### config.mk
export PLATFORM = asap7
export DESIGN_NAME = reservation_station_ooo_flat
export DESIGN_NICKNAME = d
export VERILOG_FILES = /design/src/rtl/reservation_station_ooo_if.sv /design/src/rtl/reservation_station_ooo.sv /design/src/flat_wrapper.sv
export SDC_FILE = /design/constraint.sdc
export NUM_CORES = 2
export LEC_CHECK = 0
export ABC_AREA = 1
export BUFFER_PORTS_ARGS = -buffer_cell BUFx2_ASAP7_75t_R
export CAP_MARGIN = 40
export CORE_ASPECT_RATIO = 0.6
export CORE_UTILIZATION = 40
export CORNER = BC
export CTS_CLUSTER_SIZE = 30
export DETAILED_ROUTE_END_ITERATION = 12
export GPL_ROUTABILITY_DRIVEN = 0
export SETUP_SLACK_MARGIN = 50.0
export SLEW_MARGIN = 30
export SYNTH_ARGS = -nofsm -noshare
export SYNTH_HDL_FRONTEND = slang
export SYNTH_SLANG_ARGS = --single-unit
### constraint.sdc
# times in ps, capacitances in fF
create_clock -name clk -period 1035 [get_ports clk]
set_input_delay 310.5 -clock clk [delete_from_list [all_inputs] [get_ports clk]]
set_output_delay 310.5 -clock clk [all_outputs]
set_load 2 [all_outputs]
### src/rtl/reservation_station_ooo_if.sv
`default_nettype none
// ============================================================================
// Module   : reservation_station_ooo_if
// Brief    : Dispatch, issue, CDB and status bundle of the reservation station.
// Revision : 1.0 - initial release
// ============================================================================
interface reservation_station_ooo_if #(
    parameter int N_OPERANDS  = 2,
    parameter int N_ENTRIES_W = 3,
    parameter int N_CDB       = 2,
    parameter int TAG_W       = 4,
    parameter int DATA_W      = 32,
    parameter int INSTR_W     = 8
);
    logic                         flush;
    logic                         i_valid;
    logic                         i_ready;
    logic [TAG_W-1:0]             i_dest;
    logic [INSTR_W-1:0]           i_instr;
    logic [N_OPERANDS*TAG_W-1:0]  i_src_tag;
    logic [N_OPERANDS*DATA_W-1:0] i_src_data;
    logic [N_OPERANDS-1:0]        i_filled;
    logic                         o_valid;
    logic                         o_ready;
    logic [TAG_W-1:0]             o_dest;
    logic [INSTR_W-1:0]           o_instr;
    logic [N_OPERANDS*DATA_W-1:0] o_src_data;
    logic [N_CDB-1:0]             cdb_valid;
    logic [N_CDB*TAG_W-1:0]       cdb_tag;
    logic [N_CDB*DATA_W-1:0]      cdb_data;
    logic [N_ENTRIES_W:0]         count;

    modport master (
        output flush, i_valid, i_dest, i_instr, i_src_tag, i_src_data, i_filled,
        output o_ready, cdb_valid, cdb_tag, cdb_data,
        input  i_ready, o_valid, o_dest, o_instr, o_src_data, count
    );

    modport slave (
        input  flush, i_valid, i_dest, i_instr, i_src_tag, i_src_data, i_filled,
        input  o_ready, cdb_valid, cdb_tag, cdb_data,
        output i_ready, o_valid, o_dest, o_instr, o_src_data, count
    );
endinterface
`default_nettype wire

### src/rtl/reservation_station_ooo.sv
`default_nettype none
// ============================================================================
// Module   : reservation_station_ooo
// Brief    : Multi-CDB reservation station, oldest-ready issue via age matrix.
//            Optional RSV_ISSUE_BYPASS_EN: same-cycle wake-up/dispatch issue.
// Revision : 1.0 - initial release
// ============================================================================
module reservation_station_ooo #(
    parameter int N_OPERANDS  = 2,
    parameter int N_ENTRIES_W = 3,
    parameter int N_CDB       = 2,
    parameter int TAG_W       = 4,
    parameter int DATA_W      = 32,
    parameter int INSTR_W     = 8
) (
    input  logic                      clk,
    input  logic                      nrst,
    reservation_station_ooo_if.slave  rs
);
    localparam int DEPTH = 1 << N_ENTRIES_W;
`ifdef RSV_ISSUE_BYPASS_EN
    localparam bit BYPASS = 1'b1;
`else
    localparam bit BYPASS = 1'b0;
`endif
    localparam logic [N_ENTRIES_W:0] CNT_ONE = {{N_ENTRIES_W{1'b0}}, 1'b1};

    typedef logic [N_ENTRIES_W-1:0] idx_t;

    // Returns {hit, data}; scanning downwards lets the lowest port win.
    function automatic logic [DATA_W:0] cdb_lookup(
        input logic [TAG_W-1:0]        tag,
        input logic [N_CDB-1:0]        vld,
        input logic [N_CDB*TAG_W-1:0]  tags,
        input logic [N_CDB*DATA_W-1:0] data
    );
        logic [DATA_W:0] res;
        res = '0;
        for (int p = N_CDB - 1; p >= 0; p--) begin
            if (vld[p] && tags[p*TAG_W +: TAG_W] == tag)
                res = {1'b1, data[p*DATA_W +: DATA_W]};
        end
        return res;
    endfunction

    logic [DEPTH-1:0]      ent_valid;
    logic [TAG_W-1:0]      ent_dest   [DEPTH];
    logic [INSTR_W-1:0]    ent_instr  [DEPTH];
    logic [TAG_W-1:0]      ent_tag    [DEPTH][N_OPERANDS];
    logic [DATA_W-1:0]     ent_data   [DEPTH][N_OPERANDS];
    logic [N_OPERANDS-1:0] ent_filled [DEPTH];
    // older[i][j] set means entry i was dispatched before entry j
    logic [DEPTH-1:0]      older      [DEPTH];
    logic [N_ENTRIES_W:0]  occ;
    logic                  hold_vld;
    idx_t                  hold_idx;

    logic [N_OPERANDS-1:0] wake_hit   [DEPTH];
    logic [DATA_W-1:0]     wake_data  [DEPTH][N_OPERANDS];
    logic [DATA_W-1:0]     eff_data   [DEPTH][N_OPERANDS];
    logic [N_OPERANDS-1:0] in_hit;
    logic [DATA_W-1:0]     in_val     [N_OPERANDS];
    logic [DEPTH-1:0]      ready;
    logic [DEPTH-1:0]      oldest;
    logic                  any_ready;
    idx_t                  oldest_idx;
    idx_t                  free_idx;
    idx_t                  pres_idx;
    logic                  disp;
    logic                  from_in;
    logic                  issue_ent;
    logic                  alloc;

    always_comb begin
        logic [DATA_W:0]       lk;
        logic [N_OPERANDS-1:0] eff_filled;
        lk = '0;
        for (int k = 0; k < N_OPERANDS; k++) begin
            lk        = cdb_lookup(rs.i_src_tag[k*TAG_W +: TAG_W], rs.cdb_valid, rs.cdb_tag, rs.cdb_data);
            in_hit[k] = lk[DATA_W] & ~rs.i_filled[k];
            in_val[k] = rs.i_filled[k] ? rs.i_src_data[k*DATA_W +: DATA_W] : lk[DATA_W-1:0];
        end
        for (int i = 0; i < DEPTH; i++) begin
            eff_filled = '0;
            for (int k = 0; k < N_OPERANDS; k++) begin
                lk              = cdb_lookup(ent_tag[i][k], rs.cdb_valid, rs.cdb_tag, rs.cdb_data);
                wake_hit[i][k]  = lk[DATA_W] & ent_valid[i] & ~ent_filled[i][k];
                wake_data[i][k] = lk[DATA_W-1:0];
                eff_filled[k]   = ent_filled[i][k] | (BYPASS & wake_hit[i][k]);
                eff_data[i][k]  = (BYPASS && wake_hit[i][k]) ? lk[DATA_W-1:0] : ent_data[i][k];
            end
            ready[i] = ent_valid[i] & (&eff_filled);
        end
    end

    always_comb begin
        oldest     = ready;
        oldest_idx = '0;
        free_idx   = '0;
        for (int i = 0; i < DEPTH; i++) begin
            for (int j = 0; j < DEPTH; j++) begin
                if (ready[j] && older[j][i])
                    oldest[i] = 1'b0;
            end
        end
        for (int i = 0; i < DEPTH; i++) begin
            if (oldest[i])
                oldest_idx = idx_t'(i);
        end
        for (int i = DEPTH - 1; i >= 0; i--) begin
            if (!ent_valid[i])
                free_idx = idx_t'(i);
        end
    end

    assign any_ready  = |ready;
    assign rs.i_ready = ~occ[N_ENTRIES_W];
    assign rs.count   = occ;
    assign disp       = rs.i_valid & rs.i_ready & ~rs.flush;
    // A dispatch may only go straight out when nothing already held is ready
    assign from_in    = BYPASS & disp & (&(rs.i_filled | in_hit)) & ~any_ready & ~hold_vld;
    assign pres_idx   = hold_vld ? hold_idx : oldest_idx;
    assign rs.o_valid = hold_vld | any_ready | from_in;
    assign issue_ent  = rs.o_valid & rs.o_ready & ~rs.flush & ~from_in;
    assign alloc      = disp & ~(from_in & rs.o_ready);

    always_comb begin
        rs.o_dest  = from_in ? rs.i_dest  : ent_dest[pres_idx];
        rs.o_instr = from_in ? rs.i_instr : ent_instr[pres_idx];
        for (int k = 0; k < N_OPERANDS; k++)
            rs.o_src_data[k*DATA_W +: DATA_W] = from_in ? in_val[k] : eff_data[pres_idx][k];
    end

    always_ff @(posedge clk) begin
        if (nrst || rs.flush) begin
            occ       <= '0;
            hold_vld  <= 1'b0;
            hold_idx  <= '0;
            ent_valid <= '0;
            for (int i = 0; i < DEPTH; i++) begin
                older[i]      <= '0;
                ent_filled[i] <= '0;
            end
        end else begin
            hold_vld <= rs.o_valid & ~rs.o_ready;
            hold_idx <= from_in ? free_idx : pres_idx;
            if (alloc && !issue_ent)
                occ <= occ + CNT_ONE;
            else if (issue_ent && !alloc)
                occ <= occ - CNT_ONE;
            for (int i = 0; i < DEPTH; i++) begin
                if (alloc && free_idx == idx_t'(i)) begin
                    ent_valid[i]  <= 1'b1;
                    ent_filled[i] <= rs.i_filled | in_hit;
                    older[i]      <= '0;
                end else begin
                    if (issue_ent && pres_idx == idx_t'(i))
                        ent_valid[i] <= 1'b0;
                    ent_filled[i] <= ent_filled[i] | wake_hit[i];
                    if (alloc)
                        older[i][free_idx] <= 1'b1;
                end
            end
        end
    end

    always_ff @(posedge clk) begin
        for (int i = 0; i < DEPTH; i++) begin
            if (alloc && free_idx == idx_t'(i)) begin
                ent_dest[i]  <= rs.i_dest;
                ent_instr[i] <= rs.i_instr;
                for (int k = 0; k < N_OPERANDS; k++) begin
                    ent_tag[i][k]  <= rs.i_src_tag[k*TAG_W +: TAG_W];
                    ent_data[i][k] <= in_val[k];
                end
            end else begin
                for (int k = 0; k < N_OPERANDS; k++) begin
                    if (wake_hit[i][k])
                        ent_data[i][k] <= wake_data[i][k];
                end
            end
        end
    end
endmodule
`default_nettype wire

### src/flat_wrapper.sv
// flat-port wrapper written by rule: the top's interface ports become plain ports
module reservation_station_ooo_flat 
#(
    parameter int N_OPERANDS  = 2,
    parameter int N_ENTRIES_W = 3,
    parameter int N_CDB       = 2,
    parameter int TAG_W       = 4,
    parameter int DATA_W      = 32,
    parameter int INSTR_W     = 8
)
  (clk, nrst, rs_flush, rs_i_valid, rs_i_dest, rs_i_instr, rs_i_src_tag, rs_i_src_data, rs_i_filled, rs_o_ready, rs_cdb_valid, rs_cdb_tag, rs_cdb_data, rs_i_ready, rs_o_valid, rs_o_dest, rs_o_instr, rs_o_src_data, rs_count);
  reservation_station_ooo_if #(.N_OPERANDS(N_OPERANDS), .N_ENTRIES_W(N_ENTRIES_W), .N_CDB(N_CDB), .TAG_W(TAG_W), .DATA_W(DATA_W), .INSTR_W(INSTR_W)) rs_i ();
  input  logic clk;
  input  logic nrst;
  input wire logic [$bits(rs_i.flush)-1:0] rs_flush;
  input wire logic [$bits(rs_i.i_valid)-1:0] rs_i_valid;
  input wire logic [$bits(rs_i.i_dest)-1:0] rs_i_dest;
  input wire logic [$bits(rs_i.i_instr)-1:0] rs_i_instr;
  input wire logic [$bits(rs_i.i_src_tag)-1:0] rs_i_src_tag;
  input wire logic [$bits(rs_i.i_src_data)-1:0] rs_i_src_data;
  input wire logic [$bits(rs_i.i_filled)-1:0] rs_i_filled;
  input wire logic [$bits(rs_i.o_ready)-1:0] rs_o_ready;
  input wire logic [$bits(rs_i.cdb_valid)-1:0] rs_cdb_valid;
  input wire logic [$bits(rs_i.cdb_tag)-1:0] rs_cdb_tag;
  input wire logic [$bits(rs_i.cdb_data)-1:0] rs_cdb_data;
  output wire logic [$bits(rs_i.i_ready)-1:0] rs_i_ready;
  output wire logic [$bits(rs_i.o_valid)-1:0] rs_o_valid;
  output wire logic [$bits(rs_i.o_dest)-1:0] rs_o_dest;
  output wire logic [$bits(rs_i.o_instr)-1:0] rs_o_instr;
  output wire logic [$bits(rs_i.o_src_data)-1:0] rs_o_src_data;
  output wire logic [$bits(rs_i.count)-1:0] rs_count;
  assign rs_i.flush = rs_flush;
  assign rs_i.i_valid = rs_i_valid;
  assign rs_i.i_dest = rs_i_dest;
  assign rs_i.i_instr = rs_i_instr;
  assign rs_i.i_src_tag = rs_i_src_tag;
  assign rs_i.i_src_data = rs_i_src_data;
  assign rs_i.i_filled = rs_i_filled;
  assign rs_i.o_ready = rs_o_ready;
  assign rs_i.cdb_valid = rs_cdb_valid;
  assign rs_i.cdb_tag = rs_cdb_tag;
  assign rs_i.cdb_data = rs_cdb_data;
  assign rs_i_ready = rs_i.i_ready;
  assign rs_o_valid = rs_i.o_valid;
  assign rs_o_dest = rs_i.o_dest;
  assign rs_o_instr = rs_i.o_instr;
  assign rs_o_src_data = rs_i.o_src_data;
  assign rs_count = rs_i.count;
  reservation_station_ooo #(.N_OPERANDS(N_OPERANDS), .N_ENTRIES_W(N_ENTRIES_W), .N_CDB(N_CDB), .TAG_W(TAG_W), .DATA_W(DATA_W), .INSTR_W(INSTR_W)) u_core (.clk(clk), .nrst(nrst), .rs(rs_i));
endmodule
==> results by group <==
Final layout
  – Finished Layout Cells: 6373
  – Post-layout util: 0.4164
  – NumNets Final: 6135
  – Share of cells above drive strength 1: 0.2218
  – Area growth from synthesis to layout: 3.183%
  – Diodes inserted: 0

GRT
  – Total track usage: 0.1463
  – M3 GRT Util: 0.2598
  – Total grt overflow: 0
  – Largest net degree at the start of global routing: 68
  – Vias in the first global route: 51860
  – GRT M4 Usage: 0.06888
  – First-pass GRT wire length: 36810 µm
  – M2 GRT Util: 0.3692
  – Global routing's busiest layer: M2

Die
  – Height of the die: 36.02 µm
  – Total core area: 1912 µm²
  – Row Count: 125
  – Width of the die: 58.69 µm
  – I/O pin count: 247
  – Die area: 2114 µm²
  – Starting Density: 0.4035

Clock tree
  – Worst-path clk slew: 16 ps
  – CTS sink count: 753
  – # Post-CTS Setup Buffers: 0
  – Root Buffer Master: BUFx16f
  – Worst skew pair latency: 75 ps
  – Cts repair resizes: 0
  – CTS tree: done
  – Clock buffer depth: 3
  – TritonCTS buffer count: 39
  – CTS Hold Buffers Added: 0
  – H-Tree Depth: 2

Drt
  – Routed wire length: 26850 µm
  – Mean number of vias per cell: 9.903
  – Initial DRC Count: 1532
  – WL per Instance: 4.213 µm
  – Remaining routing DRC violations: 0
  – Vias: 63110
  – Pre-antenna DRT Iters: 7
  – Final ANT Viol Nets: 0

STA
  – Min Tclk post-route: 833.5 ps
  – Final worst-path cycle share: 0.8053
  – Unrepaired setup endpoints after global routing: false
  – Final Setup Violations: 0
  – Setup TNS: 0 ps
  – Slew @ Worst Pin: 254.7 ps
  – Max Slew Vio Count: 0
  – Min Hold Slack: 35.00 ps
  – Layout Skew: 9.617 ps
  – Fin. Hold Viols: 0
  – Fmax: 1200 MHz
  – Rel. slew slack: 0.2041

Worst setup path
  – Crit Path Max Fanout: 42
  – Reg2reg setup slack: 503 ps
  – CP max stage cell: DFFHQNx1
  – Most common cell on crit path: NAND2x2
  – Crit end category: output pin
  – Reg-to-Reg Start: u_core.ent_valid[3]
  – Worst path required time: 725 ps
  – CP top delay family: simple AND/OR/NAND/NOR gates
  – Slowest stage delay, CP: 57 ps
  – Startpoint class of the critical path: register
  – Worst path cell trace: NOR2x2 > NAND2x2 > INVx2 > AO22x2 > NOR2x1 > NAND2x2 > AOI21x1 > OAI21x1 > BUFx6f > NAND3x1 > AOI21x1 > OAI21x1 > NAND2x2 > BUFx2
  – Worst-case reg-to-reg path depth: 11
  – Worst r2r dst: u_core.ent_data[1][168]
  – Critical path class: register to output pin
  – Critical path arrival: 523 ps
  – Worst path buffer plus inverter count: 3

Hold path
  – Hold endpoint: u_core.ent_data[0][63]
  – Hold path cells: 1
  – Hold Crit Start: u_core.ent_data[0][63]
  – Worst min path class: register to register

Synth
  – Area share of the largest cell type after synthesis: 0.2846
  – Async set-reset flop share out of synthesis: 0
  – Yosys warns: 1
  – Mean Syn Cell Area: 0.1254 µm²
  – Cells after synthesis: 6150
  – Largest cells by area after synthesis: DFFHQNx1 (28%), OAI21x1 (7.9%), NAND3x1 (6.5%), AO221x1 (6.0%), AOI21x1 (5.3%)
  – Synth Cell Area: 771.4 µm²
  – Syn Nets: 6317
  – Yosys reg bits: 753
  – Ys flop type: DFFHQNx1
  – Post-synthesis cell type count: 45
  – Count leader, synth: INVx1
  – Sequential-to-total area share from yosys stat: 0.2846
  – Synth area leader: DFFHQNx1
  – Commonest cells in the netlist: INVx1 (821), DFFHQNx1 (753), OAI21x1 (520)

Place
  – Placed insts: 6290
  – # port buffers: 246
  – Hpwl dp: 17640 µm

Pwr
  – Total power: 2.742 mW
  – Peak VDD IR: 1980 µV
  – Static Leak: 545.3 nW
  – Ratio of total power to cell area: 3445 nW/µm²

Flow run
  – Max Cap Viol: 0

Outcome
  – Status: completed
## cell families (layout without fill, tap and decap cells)
logic type,count (synthesis),count (layout),synth area share
AO/OA/AOI/OAI,2489,2489,0.3845
buffers and inverters,1480,1326,0.1174
AND/OR/NAND/NOR,1285,1285,0.1837
flip-flops,753,753,0.2846
XOR/XNOR,141,141,0.02931
adder cells (fa/ha/maj),2,2,0.0005292
## report_power, final
| group | total, mW | switching [mW] | internal [mW] |
|---|---|---|---|
| logic | 0.477 | 0.275 | 0.201 |
| clock network | 1.07 | 0.431 | 0.636 |
| registers | 1.20 | 0.0272 | 1.17 |
| total | 2.74 | 0.733 | 2.01 |
## flip-flops by register name (all words and copies together) (netlist names)
signal / count
u_core.ent_data: 512
u_core.ent_dest: 32
u_core.ent_filled: 16
u_core.ent_instr: 64
u_core.ent_tag: 64
u_core.ent_valid: 8
u_core.hold_idx: 3
u_core.hold_vld: 1
u_core.older: 49
u_core.rs.count: 4
## through the flow
| stage | instance area [µm²] | worst slack [ps] |
|---|---|---|
| floorplan | 771.4 | 459.8 |
| global placement | 758.4 | 258.8 |
| detailed placement | 769.4 | 269.7 |
| CTS | 792.2 | 230.2 |
| global route | 796.0 | 197.5 |
| finish | 796.0 | 201.5 |
## cell usage in the layout (no fill, tap or decap), drive strengths merged, types with 203 or more instances in the layout
cell	synthesis	layout
BUF	639	480
NAND2	294	294
AO21	294	294
OAI21	520	520
AOI21	350	350
INV	841	845
AOI22	203	203
AO221	320	320
NOR2	346	346
AO22	297	297
DFFHQN	753	753
OA21	374	374
NAND3	314	314
## layer usage
metal	vias to the layer above	routed length (µm)
M3	6346	11390
M4	587	4712
M7	-	3
M1	21000	-
M5	30	632
M6	2	35
M2	35150	10080
## layout make-up
| cell class | count | area (µm²) |
|---|---|---|
| Inverter | 841 | 37.18 |
| Multi-Input combinational cell | 3917 | 462.3 |
| Timing Repair Buffer | 416 | 43.13 |
| Clock buffer | 64 | 22.12 |
| Clock inverter | 5 | 0.6415 |
| Tap cell | 377 | 10.99 |
| Sequential cell | 753 | 219.6 |
| Fill cell | 9145 | 1116 |
## how the worst max path moves through the flow
stage,to,startpoint,slack [ps],cells after the start
floorplan,rs_o_src_data[50],u_core.ent_valid[5],460,16
global placement,u_core.ent_data[1][201],rs_cdb_tag[1],259,7
detailed placement,u_core.ent_data[1][169],rs_flush,270,12
CTS,rs_o_src_data[41],u_core.ent_valid[0],230,14
global route,rs_o_src_data[43],u_core.ent_valid[0],198,14
finish,rs_o_src_data[15],u_core.ent_valid[0],201,14
Power figures use the tool's default switching activity.
